<file path="src/rtl/ulpi_pkg.sv">
// ---------------------------------------------------------------------------
// ulpi_pkg
// Shared ULPI constants for the link-side register-write engine:
//   - TX CMD prefixes and the NOOP bus value
//   - immediate register addresses used by the bring-up sequencer
//   - engine state encoding
//   - LINESTATE codes carried in RX CMD bits [1:0]
// No ports (package).
// ---------------------------------------------------------------------------
package ulpi_pkg;

  localparam logic [1:0] TXCMD_REGW = 2'b10;
  localparam logic [1:0] TXCMD_REGR = 2'b11;
  localparam logic [7:0] TXCMD_NOOP = 8'h00;

  localparam logic [5:0] REG_FUNC_CTRL = 6'h04;
  localparam logic [5:0] REG_OTG_CTRL  = 6'h0A;

  localparam logic [1:0] LINESTATE_SE0 = 2'b00;
  localparam logic [1:0] LINESTATE_J   = 2'b01;
  localparam logic [1:0] LINESTATE_K   = 2'b10;

  typedef enum logic [2:0] {
    ST_TURN,
    ST_IDLE,
    ST_CMD,
    ST_DATA,
    ST_STOP
  } state_t;

  // TX CMD byte for an immediate register write to 'addr'.
  function automatic logic [7:0] reg_write_cmd(input logic [5:0] addr);
    return {TXCMD_REGW, addr};
  endfunction

endpackage

</file>
<file path="src/rtl/ulpi_rxcmd_capture.sv">
// ---------------------------------------------------------------------------
// ulpi_rxcmd_capture
// Tracks the registered ULPI DIR, flags bus turnaround cycles and captures
// RX CMD bytes while the PHY owns the bus.
// Ports:
//   clk, rst        clock, synchronous active-high reset
//   dir, nxt        ULPI DIR / NXT from the PHY
//   data_in         sampled ULPI data
//   turnaround      1 while DIR differs from its registered copy
//   rxcmd_valid     one-cycle pulse after a new RX CMD was captured
//   rxcmd           last RX CMD byte
//   linestate       rxcmd[1:0], held between captures
// ---------------------------------------------------------------------------
module ulpi_rxcmd_capture (
  input  logic       clk,
  input  logic       rst,
  input  logic       dir,
  input  logic       nxt,
  input  logic [7:0] data_in,
  output logic       turnaround,
  output logic       rxcmd_valid,
  output logic [7:0] rxcmd,
  output logic [1:0] linestate
);

  logic dir_q;

  // A byte is an RX CMD only once the PHY has owned the bus for a full
  // cycle (the turnaround cycle carries no valid data) and NXT is low;
  // NXT high marks packet data, which is not this block's business.
  always_ff @(posedge clk) begin
    if (rst) begin
      dir_q       <= 1'b0;
      rxcmd_valid <= 1'b0;
      rxcmd       <= 8'h00;
      linestate   <= 2'b00;
    end else begin
      dir_q       <= dir;
      rxcmd_valid <= 1'b0;
      if (dir && dir_q && !nxt) begin
        rxcmd       <= data_in;
        linestate   <= data_in[1:0];
        rxcmd_valid <= 1'b1;
      end
    end
  end

  assign turnaround = dir ^ dir_q;

endmodule

</file>
<file path="src/rtl/ulpi_reg_write_ctrl.sv">
// ---------------------------------------------------------------------------
// ulpi_reg_write_ctrl
// Link-side ULPI register-write engine: takes one write request at a time,
// runs the TX CMD / data / STP handshake under DIR/NXT control, retries the
// write when the PHY grabs the bus, and exports RX CMD / LINESTATE.
// Ports:
//   CLK, RST                     60 MHz ULPI clock, sync active-high reset
//   REQ_VALID/ADDR/DATA/READY    request handshake from the sequencer
//   DONE, ERROR                  one-cycle completion / failure pulses
//   ULPI_DATA_OUT, ULPI_DATA_OE  link-driven data and its output enable
//   ULPI_DATA_IN, ULPI_DIR,
//   ULPI_NXT, ULPI_STP           remaining ULPI PHY pins
//   RXCMD_VALID, RXCMD, LINESTATE  captured RX CMD information
// ---------------------------------------------------------------------------
module ulpi_reg_write_ctrl
  import ulpi_pkg::*;
#(
  parameter int unsigned NXT_TIMEOUT = 255,
  parameter int unsigned RETRY_MAX   = 3
) (
  input  logic       CLK,
  input  logic       RST,
  input  logic       REQ_VALID,
  input  logic [5:0] REQ_ADDR,
  input  logic [7:0] REQ_DATA,
  output logic       REQ_READY,
  output logic       DONE,
  output logic       ERROR,
  output logic [7:0] ULPI_DATA_OUT,
  output logic       ULPI_DATA_OE,
  input  logic [7:0] ULPI_DATA_IN,
  input  logic       ULPI_DIR,
  input  logic       ULPI_NXT,
  output logic       ULPI_STP,
  output logic       RXCMD_VALID,
  output logic [7:0] RXCMD,
  output logic [1:0] LINESTATE
);

  localparam int TMO_W   = (NXT_TIMEOUT < 2) ? 1 : $clog2(NXT_TIMEOUT + 1);
  localparam int RETRY_W = (RETRY_MAX < 1) ? 1 : $clog2(RETRY_MAX + 1);
  localparam logic [TMO_W-1:0]   TMO_LAST  = TMO_W'(NXT_TIMEOUT - 1);
  localparam logic [RETRY_W-1:0] RETRY_LIM = RETRY_W'(RETRY_MAX);

  state_t             state;
  logic [5:0]         addr_q;
  logic [7:0]         data_q;
  logic [TMO_W-1:0]   tmo_cnt;
  logic [RETRY_W-1:0] retry_cnt;
  logic               retry_pending;
  logic               timed_out;
  logic               abort_err;
  logic               turnaround;
  logic               stop_cycle;

  ulpi_rxcmd_capture u_rxcmd (
    .clk        (CLK),
    .rst        (RST),
    .dir        (ULPI_DIR),
    .nxt        (ULPI_NXT),
    .data_in    (ULPI_DATA_IN),
    .turnaround (turnaround),
    .rxcmd_valid(RXCMD_VALID),
    .rxcmd      (RXCMD),
    .linestate  (LINESTATE)
  );

  // Engine FSM. The PHY raising DIR always sends us to TURN, so a DIR
  // falling edge is only ever seen from TURN. An abort either schedules a
  // retry of the latched request (taken when TURN sees DIR low) or, once
  // the retry budget is spent, drops the request with an ERROR pulse on the
  // following cycle. A timeout still issues the STP cycle, flagged as an
  // error instead of a completion.
  always_ff @(posedge CLK) begin
    if (RST) begin
      state         <= ST_TURN;
      addr_q        <= '0;
      data_q        <= '0;
      tmo_cnt       <= '0;
      retry_cnt     <= '0;
      retry_pending <= 1'b0;
      timed_out     <= 1'b0;
      abort_err     <= 1'b0;
    end else begin
      abort_err <= 1'b0;
      case (state)
        ST_TURN: begin
          if (!ULPI_DIR) begin
            if (retry_pending) begin
              retry_pending <= 1'b0;
              tmo_cnt       <= '0;
              state         <= ST_CMD;
            end else begin
              state <= ST_IDLE;
            end
          end
        end
        ST_IDLE: begin
          if (ULPI_DIR) begin
            state <= ST_TURN;
          end else if (REQ_VALID) begin
            addr_q    <= REQ_ADDR;
            data_q    <= REQ_DATA;
            retry_cnt <= '0;
            tmo_cnt   <= '0;
            timed_out <= 1'b0;
            state     <= ST_CMD;
          end
        end
        ST_CMD, ST_DATA: begin
          if (ULPI_DIR) begin
            state <= ST_TURN;
            if (retry_cnt == RETRY_LIM) begin
              abort_err     <= 1'b1;
              retry_pending <= 1'b0;
            end else begin
              retry_cnt     <= retry_cnt + RETRY_W'(1);
              retry_pending <= 1'b1;
            end
          end else if (ULPI_NXT) begin
            tmo_cnt <= '0;
            state   <= (state == ST_CMD) ? ST_DATA : ST_STOP;
          end else if (tmo_cnt == TMO_LAST) begin
            timed_out <= 1'b1;
            state     <= ST_STOP;
          end else begin
            tmo_cnt <= tmo_cnt + TMO_W'(1);
          end
        end
        ST_STOP: begin
          // DIR high here means STP was never driven: treat as an abort,
          // except that an already timed-out request is simply dropped.
          if (ULPI_DIR) begin
            state <= ST_TURN;
            if (timed_out || retry_cnt == RETRY_LIM) begin
              abort_err     <= 1'b1;
              retry_pending <= 1'b0;
              timed_out     <= 1'b0;
            end else begin
              retry_cnt     <= retry_cnt + RETRY_W'(1);
              retry_pending <= 1'b1;
            end
          end else begin
            state <= ST_IDLE;
          end
        end
        default: state <= ST_TURN;
      endcase
    end
  end

  // The link must release the bus in the very cycle DIR is seen high, so
  // the enable and STP are qualified combinationally by DIR.
  assign stop_cycle    = (state == ST_STOP) && !ULPI_DIR;
  assign REQ_READY     = (state == ST_IDLE) && !ULPI_DIR;
  assign ULPI_DATA_OE  = (state != ST_TURN) && !ULPI_DIR && !turnaround;
  assign ULPI_STP      = stop_cycle;
  assign DONE          = stop_cycle && !timed_out;
  assign ERROR         = (stop_cycle && timed_out) || abort_err;

  always_comb begin
    ULPI_DATA_OUT = TXCMD_NOOP;
    case (state)
      ST_CMD:  ULPI_DATA_OUT = reg_write_cmd(addr_q);
      ST_DATA: ULPI_DATA_OUT = data_q;
      default: ULPI_DATA_OUT = TXCMD_NOOP;
    endcase
  end

endmodule

</file>
<file path="config.mk">
export PLATFORM = ihp-sg13g2
export DESIGN_NAME = ulpi_reg_write_ctrl
export DESIGN_NICKNAME = d
export VERILOG_FILES = /design/src/rtl/ulpi_pkg.sv /design/src/rtl/ulpi_rxcmd_capture.sv /design/src/rtl/ulpi_reg_write_ctrl.sv
export SDC_FILE = /design/constraint.sdc
export NUM_CORES = 1
export LEC_CHECK = 0
export CAP_MARGIN = 20
export CORE_ASPECT_RATIO = 1.4
export CORE_MARGIN = 24
export CORE_UTILIZATION = 55
export DETAILED_ROUTE_END_ITERATION = 10
export DONT_BUFFER_PORTS = 1
export PLACE_DENSITY = 0.73
export REMOVE_ABC_BUFFERS = 1
export SYNTH_ARGS = -nofsm -noshare
export SYNTH_HDL_FRONTEND = slang
export SYNTH_SLANG_ARGS = --single-unit
</file>
<file path="constraint.sdc">
create_clock -name CLK -period 2.7 [get_ports CLK]
set_clock_uncertainty 0.2 [all_clocks]
set_input_delay 0.405 -clock CLK [delete_from_list [all_inputs] [get_ports CLK]]
set_output_delay 0.405 -clock CLK [all_outputs]
set_load 0.01 [all_outputs]
</file>
# --- Yosys cells after proc, flatten, opt, wreduce, memory -nomap -nowiden ---
# Cells that the tools add are included.
word_totals:
  reg_bits: 42
  in_bits: 27
  output_inout_bits: 24
  elab_cells: 109
op_classes:
  addsub: 2
  eq_ne: 21
  n_mux: 46
  bitwise_logic: 2
  reduce_logical: 26
ops:
  columns: ["operator", "count"]
  rows:
  - ["$mux W8", 7]
  - ["$ne A2 B2 Y1 const B", 12]
  - ["$pmux W8 S3", 1]
  - ["$mux W3", 7]
  - ["$mux W1", 18]
  - ["$pmux W8 S2", 1]
  - ["$mux W2", 7]
  - ["$reduce_and A7 Y1", 2]
  - ["$pmux W3 S4", 1]
  - ["$reduce_bool A3 Y1", 4]
  - ["$add A8 B1 Y8 const B", 1]
  - ["$eq A8 B8 Y1 const B", 1]
  - ["$logic_and A1 B1 Y1", 8]
  - ["$reduce_and A8 Y1", 1]
  - ["$eq A3 B2 Y1 const B", 2]
  - ["$ne A3 B3 Y1 const B", 2]
  - ["$pmux W1 S3", 2]
  - ["$pmux W2 S3", 1]
  - ["$reduce_and A3 Y1", 2]
  - ["$logic_not A1 Y1", 4]
  - ["$ne A4 B4 Y1 const B", 1]
  - ["$reduce_and A4 Y1", 1]
  - ["$eq A3 B1 Y1 const B", 1]
  - ["$eq A3 B3 Y1 const B", 1]
  - ["8 further kinds", 9]

# --- Logic depth before layout (Yosys ltp) ---
# Gate-level depths: netlist of run 1.
depth:
  ltp_word: 5
  mapped_depth: 8
  ltp_nobuf: 5

# --- Cells and area by module ---
# A second synthesis of run 1 with hierarchy kept.
hier_totals:
  cells_unflattened: 264
  area_unflattened_um2: 4067.8
modules_own_cells:
  columns: ["module", "instances", "cells_per_inst", "area_per_inst_um2", "seq_area_each_um2"]
  rows:
  - ["ulpi_reg_write_ctrl", 1, 219, 3167.9, 1469.7]
  - ["ulpi_rxcmd_capture", 1, 45, 899.9, 489.9]

# --- Worst setup path after synthesis of run 1 ---
# OpenSTA, ideal clock, no wires.
synth_path:
  path_kind: "in2out"
  from: "input ULPI_DIR"
  to: "output ERROR"
  arrival_ps: 776
  t_required_ps: 2095
  path_slack_ps: 1319
  stages: 3
  n_path_buf: 1
  cell_sequence: "buf_2 nor2_1 a21o_1"
synth_between:
  elab_chain_len: 4
synth_lines:
  columns: ["element", "line_no", "rtl"]
  rows:
  - ["from (decl)", "ulpi_reg_write_ctrl.sv:32", "input logic ULPI_DIR,"]
  - ["$logic_not A1 Y1", "ulpi_reg_write_ctrl.sv:154", "assign stop_cycle = (state == ST_STOP) && !ULPI_DIR;"]
  - ["$logic_and A1 B1 Y1", "ulpi_reg_write_ctrl.sv:154", null]
  - ["named net ULPI_STP", "ulpi_reg_write_ctrl.sv:34", "output logic ULPI_STP,"]
  - ["$logic_and A1 B1 Y1", "ulpi_reg_write_ctrl.sv:159", "assign ERROR = (stop_cycle && timed_out) || abort_err;"]
  - ["$logic_or A1 B1 Y1", "ulpi_reg_write_ctrl.sv:159", null]
  - ["to (decl)", "ulpi_reg_write_ctrl.sv:28", "output logic ERROR,"]
# The timed path passes the listed nets, and every way through them passes these cells.

# --- Final worst setup path of run 1 ---
layout_path:
  from: "register state[1]"
  to: "output ERROR"
layout_between:
  elab_chain_len: 4
layout_lines:
  columns: ["element", "line_no", "rtl"]
  rows:
  - ["from (decl)", "ulpi_reg_write_ctrl.sv:45", "state_t state;"]
  - ["from (signal assigned)", "ulpi_reg_write_ctrl.sv:122", "state <= (state == ST_CMD) ? ST_DATA : ST_STOP;"]
  - ["$eq A3 B3 Y1", "ulpi_reg_write_ctrl.sv:154", null]
  - ["$logic_and A1 B1 Y1", "ulpi_reg_write_ctrl.sv:154", null]
  - ["named net ULPI_STP", "ulpi_reg_write_ctrl.sv:34", null]
  - ["$logic_and A1 B1 Y1", "ulpi_reg_write_ctrl.sv:159", null]
  - ["$logic_or A1 B1 Y1", "ulpi_reg_write_ctrl.sv:159", null]
# The timed path passes the listed nets, and every way through them passes these cells.

==> results of run 1 <==
[registers in the layout, indices dropped and copies added, names as in the netlist]
name and cells:
u_rxcmd.dir_q 1, retry_cnt 2, abort_err 1, u_rxcmd.rxcmd_valid 1, retry_pending 1, timed_out 1
u_rxcmd.rxcmd 8, addr_q 6, state 3, data_q 8, tmo_cnt 8
[final timing paths]
| path | startpoint | end | cells after the start |
|---|---|---|---|
| min reg2reg | data_q[5] | data_q[5] | 2 |
| max | state[1] | ERROR | 5 |
| max reg2reg | state[1] | addr_q[5] | 7 |
| min | RST | data_q[2] | 1 |
[cell type report]
type                       count  share of cell area
sequential                    40               0.454
multi-input combinational    201               0.425
tie                           40              0.0672
clock buffer                   9              0.0303
timing repair buffer           9              0.0151
inverter                       7             0.00882
[critical path: stages, from the launching register on]
cell	delay, ns
dfrbpq_1	0.21
buf_1	0.15
nor2_2	0.14
nand2_1	0.10
nor2_1	0.17
a21o_1	0.19
[stage by stage]
stage	instances	hold WS [ns]	power, mW
after floorplan	288	0.0701	0.936
after CTS	306	0.0387	1.21
after global routing	306	0.0152	1.26
after global placement	297	0.0821	0.963
after detailed placement	297	0.0859	0.965
final	306	0.0339	1.21
[cell usage in the layout (no fill, tap or decap), types with 2 or more instances in the layout]
cell	instances
o21ai_1	10
inv_1	7
nand3_1	8
a22oi_1	2
a221oi_1	3
nor3_1	7
and2_1	7
and3_1	3
nand4_1	3
nor2_1	8
tiehi	40
mux2_1	4
buf_1	9
nand3b_1	3
nor2_2	2
nand2b_1	10
and3_2	2
nand2_1	62
nor2b_1	8
a21oi_1	49
buf_4	9
and4_1	2
a21o_1	3
dfrbpq_1	40
[power groups by stage]
stage	sequential [mW]	combinational, mW	clock [mW]
global placement	0.844	0.118	0
global route	0.836	0.136	0.284
detailed placement	0.845	0.120	0
CTS	0.835	0.121	0.258
finish	0.835	0.121	0.252
floorplan	0.853	0.0830	0
[cell families after synthesis]
family,share of synthesized area
AOI/OAI and AO/OA,0.158
buffers and inverters,0.0610
and+or+nand+nor,0.274
muxes,0.0179
other,0.00179
xor gates and xnor gates,0.00359
DFF,0.484
[metal layers]
layer / vias to the layer above / wire length [um] / GRT usage
Metal1: 968 / - / -
Metal2: 792 / 4060 / 0.168
Metal3: 26 / 2980 / 0.0789
Metal4: 2 / 131 / 0
Metal5: - / 11 / 0
==> results_dict.tcl, run 1 <==
set metrics [dict create \
    synth_area_um2 4050 \
    die_h_um 150 \
    tightest_slew_ns 0.288 \
    avgSynthCellArea_um2 15.2 \
    clkLatencyLatePin_ns 0.23 \
    rows 26 \
    max_freq_ghz 0.555 \
    grt_pass1_vias 1796 \
    grt_pass1_wl_um 11600 \
    critPathLaunchType "register" \
    netlist_instances 267 \
    peakVddDrop_v 0.00287 \
    overflow 0 \
    setup_viol 0 \
    cts.repair.resized 0 \
    cp.arrival_ns 1.20 \
    cp_max_fo 6 \
    maxCapViolCount 0 \
    cts_root_buf "buf_4" \
    multi_input_area_um2 1830 \
    slew_violations 0 \
    die_w_um 121 \
    ys_warn_count 1 \
    routedWlPerCell_um 23.5 \
    place_ws_ns 1.14 \
    portBuffers 0 \
    htreeDepth 3 \
    antenna_cells 0 \
    drv_fanout 0 \
    n_fill_cell 402 \
    p_sw_uw 210 \
    grt_use_total 0.0590 \
    critPathCaptureType "primary output" \
    synth_area_leaders "dfrbpq_1, nand2_1, a21oi_1" \
    core-area_um2 7120 \
    fin_crit_sh 0.668 \
    hold_violations 0 \
    fin_setup_tns_ns 0 \
    layout_setup_ws_ns 0.897 \
    postCtsSetupBuffers 0 \
    pwr_density_cell_nw_per_um2 280 \
    yosysMostFrequentCell "nand2_1" \
    synth_top_cell_area_share 0.484 \
    place_hpwl_um 5590 \
    synth.largest_area_cell "dfrbpq_1" \
    seq_area_um2 1960 \
    postCtsHoldBufs 0 \
    r2r_slack_ns 1.15 \
    cp.required_ns 2.10 \
    comb_power_share 0.100 \
    rsz0062_at_grt "no" \
    clockBufferDepth 2 \
    p_leak_nw 183 \
    holdCritPathClass "in -> reg" \
    layout-drive-gt1-share 0.0523 \
    ys.flop_type "dfrbpq_1" \
    syn_to_final_growth_pct 6.68 \
    clockPowerShare 0.209 \
    start_util 0.568 \
    antenna_found_initial 0 \
    path_class "reg -> out" \
    viasPerCell 5.84 \
    maxSlewHeadroom 0.885 \
    final_cell_area_um2 4320 \
    ant_nets 0 \
    gp_congestion 0.498 \
    wirelength_um 7180 \
    finish.utilization 0.606 \
    drc 0 \
    nets 335 \
    p_int_uw 998 \
    dr_total_vias 1788 \
    seq_area_frac_synth 0.484 \
    synth_seq_cells 40 \
    drt_iter0_drc 132 \
    synth.distinct_cells 31 \
    clock_sinks 40 \
    seqPwrFrac 0.691 \
    cts_made_buffers 9 \
    n_tap_cell 0 \
    fin_crit_ns 1.80 \
    cts_tree "built" \
    place_area_um2 4190 \
    p_sw_frac 0.173 \
    path_clk_slew_ns 0.05 \
    grt_max_degree 42 \
    dieArea_um2 18000 \
    io-pin-count 51 \
    status "finished, final reports clean" \
    first_pass_iters 4 \
    synth.top_cells.by_count "nand2_1, a21oi_1, dfrbpq_1" \
]
No activity file was read; power rests on OpenSTA's default activity.
==> inputs of run 2 (changes only) <==
PLACE_DENSITY = 0.76   (was 0.73)
clock period = 1.6 ns   (was 2.7 ns; I/O delays follow)
==> results_dict.tcl, run 2 (synthesized netlist as in run 1, its figures left out) <==
set metrics [dict create \
    cts_tree "built" \
    p_total_mw 2.10 \
    ant_nets 0 \
    start_util 0.568 \
    critPathCaptureType "register" \
    holdCritPathClass "in -> reg" \
    critical_path.slowest_cell "dlygate4sd3_1" \
    dieArea_um2 18000 \
    drc 0 \
    final_cells 344 \
    finish.utilization 0.681 \
    clockBufferDepth 2 \
    die_h_um 150 \
    place_hpwl_um 5590 \
    max_freq_ghz 0.675 \
    nets 373 \
    top_regs "data_q x8, tmo_cnt x8, u_rxcmd.rxcmd x8" \
    setup_viol 0 \
    core-area_um2 7120 \
    dr_wl_metal4_um 312 \
    grt_max_degree 41 \
    crit_path_cell_trace "dlygate4sd3_1, buf_1, buf_1, buf_1, nor2_1, nand4_1, o21ai_1" \
    first_pass_iters 4 \
    postCtsSetupBuffers 0 \
    path_class "in -> reg" \
    crit_family "buffers and inverters" \
    cp_max_fo 8 \
    path_common_cell "buf_1" \
    layout-drive-gt1-share 0.0581 \
    wirelength_um 8210 \
    clkLatencyLatePin_ns 0.23 \
    gp_congestion 0.493 \
    rsz0062_at_grt "no" \
    io-pin-count 51 \
    p_sw_uw 372 \
    n_tap_cell 0 \
    metal2Wirelength_um 4540 \
    grt_use_total 0.0647 \
    maxCapViolCount 0 \
    viasPerCell 5.72 \
    critPathLaunchType "input port" \
    drt_iter0_drc 180 \
    final_common_cell "nand2_1" \
    p_sw_frac 0.177 \
    seqPwrFrac 0.673 \
    die_w_um 121 \
    routedWlPerCell_um 23.9 \
    route.metal3.wl_um 3350 \
    fin_setup_tns_ns 0 \
    clockPowerShare 0.201 \
    syn_to_final_growth_pct 19.9 \
    grt_pass1_wl_um 12300 \
    place_ws_ns 0.208 \
    fin_crit_sh 0.926 \
    comb_power_share 0.125 \
    rows 26 \
    cts_made_buffers 9 \
    cts_root_buf "buf_4" \
    clock_sinks 40 \
    htreeDepth 3 \
    tightest_slew_ns 0.315 \
    n_fill_cell 376 \
    top_layer "Metal4" \
    cp_num_buf_inv 4 \
    portBuffers 0 \
    p_int_mw 1.73 \
    final_cell_mix "nand2_1, a21oi_1, dfrbpq_1, tiehi, dlygate4sd3_1" \
    maxSlewHeadroom 0.874 \
    cp.required_ns 1.50 \
    overflow 0 \
    antenna_cells 0 \
    hold_violations 0 \
    pwr_density_cell_nw_per_um2 433 \
    cp.arrival_ns 1.38 \
    fin_crit_ns 1.48 \
    grt_pass1_vias 1871 \
    antenna_found_initial 0 \
    p_leak_nw 161 \
    layout_setup_ws_ns 0.119 \
    dp_cells 302 \
    drv_fanout 0 \
    peakVddDrop_v 0.00391 \
    r2r_slack_ns 0.17 \
    dr_total_vias 1967 \
    slew_violations 0 \
    path_clk_slew_ns 0.04 \
    status "finished, final reports clean" \
    critPathMaxStageDelay_ns 0.36 \
]
[run 2: changes by cell type in the layout (fill, tap and decap cells not counted), sizes merged]
cell,before,now
buf,18,29
dlygate4sd3,0,27
[run 2: layout make-up]
class / instances / area [um^2] / area share
clock buffers: 9 / 131 / 0.0269
multi-input cells: 201 / 1830 / 0.378
flip-flops and latches: 40 / 1960 / 0.404
tie cells: 40 / 290 / 0.0598
inverters: 7 / 38.1 / 0.00785
repair buffers: 47 / 599 / 0.123
[run 2: worst paths after layout]
| path | cells past startpoint | from | to |
|---|---|---|---|
| worst min-delay path | 3 | ULPI_NXT | tmo_cnt[3] |
| worst min register to register | 2 | tmo_cnt[4] | tmo_cnt[4] |
| worst max register to register | 7 | state[1] | addr_q[5] |
| worst max-delay path | 7 | RST | retry_cnt[0] |
[run 2: power by group through the flow]
stage | Combinational (mW) | Clock [mW] | Sequential, mW
final | 0.263 | 0.422 | 1.41
after global placement | 0.200 | 0 | 1.43
after detailed placement | 0.203 | 0 | 1.43
after CTS | 0.256 | 0.435 | 1.41
after global routing | 0.291 | 0.473 | 1.42
after floorplan | 0.140 | 0 | 1.44
[run 2: stage by stage]
step / hold slack, ns / cell area [um^2]
floorplan: 0.0701 / 4120
global placement: 0.0813 / 4230
detailed placement: 0.0869 / 4230
CTS: 0.0207 / 4810
global route: 0.0249 / 4850
finish: 0.0254 / 4850
[run 2: worst min-delay path, cell delays in order]
cell and delay, ns:
nor2_1 0.04, a21oi_1 0.07, a221oi_1 0.06
[run 2: layer usage]
metal,up-vias,track usage
Metal5,-,0
Metal4,0,0.000264
Metal3,55,0.0919
Metal2,862,0.177
Metal1,1050,-
[run 2: timing repair]
action,CTS,global route
hold buffers,27,0
hold endpoints to repair,40,0
resized for setup,0,1
setup endpoints to repair,0,2
==> inputs of run 3 (changes only) <==
CELL_PAD_IN_SITES_DETAIL_PLACEMENT = 1   (was unset)
CELL_PAD_IN_SITES_GLOBAL_PLACEMENT = 1   (was unset)
CORE_UTILIZATION = 44   (was 55)
PLACE_DENSITY = 0.78   (was 0.76)
==> results_dict.tcl, run 3 (synthesized netlist as in run 1, its figures left out) <==
set metrics [dict create \
    hold_violations 0 \
    path_class "reg -> out" \
    holdCritPathClass "in -> reg" \
    syn_to_final_growth_pct 20.3 \
    status "finished, final reports clean" \
    start_util 0.458 \
    antenna_cells 0 \
    overflow 0 \
    n_tap_cell 0 \
    rsz0062_at_grt "no" \
    metal2_usage 0.168 \
    grt_use_total 0.0602 \
    clkLatencyLatePin_ns 0.23 \
    r2r_start "state[0]" \
    die_w_um 129 \
    critPathLaunchType "register" \
    pwr_density_cell_nw_per_um2 435 \
    seqPwrFrac 0.668 \
    drt_iter0_drc 114 \
    p_total_mw 2.12 \
    layout-drive-gt1-share 0.0607 \
    dieArea_um2 20800 \
    ant_nets 0 \
    tightest_slew_ns 0.271 \
    grtUsagemetal3 0.0816 \
    die_h_um 161 \
    final_cell_area_um2 4870 \
    io-pin-count 51 \
    finish.utilization 0.551 \
    top_regs "data_q x8, tmo_cnt x8, u_rxcmd.rxcmd x8" \
    fin_crit_sh 0.940 \
    clock_sinks 40 \
    drc 0 \
    fin_crit_ns 1.50 \
    maxCapViolCount 0 \
    p_leak_nw 239 \
    maxSlewHeadroom 0.892 \
    top_usage_layer "Metal2" \
    peakVddDrop_v 0.00450 \
    timing.critical_path.from "state[0]" \
    viasPerCell 5.69 \
    core-area_um2 8840 \
    clockBufferDepth 2 \
    routedWlPerCell_um 25.8 \
    cts_made_buffers 9 \
    nets 375 \
    fin_setup_tns_ns 0 \
    place_hpwl_um 6280 \
    critPathCaptureType "primary output" \
    slew_violations 0 \
    cts_root_buf "buf_4" \
    cts_tree "built" \
    p_int_mw 1.73 \
    path_clk_slew_ns 0.04 \
    whs_ns 0.0489 \
    cp.arrival_ns 1.06 \
    grt_pass1_vias 1991 \
    grt_pass1_wl_um 13500 \
    dr_total_vias 1968 \
    hp-start "ULPI_NXT" \
    antenna_found_initial 0 \
    grt.metal4_usage 0 \
    final_cell_mix "nand2_1, a21oi_1, dfrbpq_1, tiehi, dlygate4sd3_1" \
    portBuffers 0 \
    rows 29 \
    p_sw_uw 386 \
    first_pass_iters 4 \
    cp.required_ns 1.16 \
    p_sw_frac 0.183 \
    wirelength_um 8920 \
    comb_power_share 0.128 \
    clockPowerShare 0.204 \
    drv_fanout 0 \
    grt_max_degree 42 \
    final_common_cell "nand2_1" \
    setup_viol 0 \
    gp_congestion 0.487 \
    place_area_um2 4240 \
    cp_max_fo 8 \
    htreeDepth 3 \
    max_freq_ghz 0.665 \
]
-- run 3: cell count changes in the layout (fill, tap and decap cells not counted) --
cell,change
buf_1,+3
a21oi_1,-1
a21oi_2,+1
buf_4,-1
nor2b_1,-1
nor2b_2,+1
-- run 3: layout make-up --
| cell class | instances | area [um^2] |
|---|---|---|
| fillers | 603 | 3970 |
| tie cells | 40 | 290 |
| repair buffers | 49 | 606 |
| inverters | 7 | 38.1 |
| clock buffers | 9 | 131 |
| multi-input cells | 201 | 1840 |
| flip-flops and latches | 40 | 1960 |
-- run 3: what timing repair did --
item                                   in CTS  in global routing
setup buffers                               0                  0
endpoints found under the hold margin      40                  0
hold buffers                               27                  0
setup endpoints to repair                   3                  4
resized for setup                           2                  3
-- run 3: per-stage QoR --
step | std cells | worst slack [ns]
global placement | 304 | 0.187
CTS | 340 | 0.0320
global route | 346 | 0.00262
finish | 346 | 0.0955
detailed placement | 304 | 0.172
floorplan | 288 | 0.218
-- run 3: worst max-delay path, cell delays in order (launching register included) --
cell,delay (ns)
dfrbpq_1,0.23
buf_2,0.14
buf_2,0.13
buf_2,0.12
nand2_1,0.06
a21oi_1,0.14
-- run 3: worst paths after layout --
check | to | cells after the start | slack, ns
worst max-delay path | ULPI_DATA_OUT[1] | 5 | 0.1
worst min-delay path | tmo_cnt[3] | 3 | 0.05
worst max register to register | data_q[0] | 6 | 0.15
worst min register to register | data_q[4] | 2 | 0.10
-- run 3: metal layers --
layer,vias to the layer above,wire (um)
Metal5,-,0
Metal1,1056,-
Metal3,33,3480
Metal4,0,204
Metal2,879,5240
-- run 3: power groups by stage --
stage / clock network [mW] / registers (mW) / logic (mW)
after global placement: 0 / 1.43 / 0.202
final: 0.432 / 1.41 / 0.272
after global routing: 0.485 / 1.41 / 0.300
after floorplan: 0 / 1.44 / 0.140
after CTS: 0.450 / 1.41 / 0.263
after detailed placement: 0 / 1.43 / 0.205
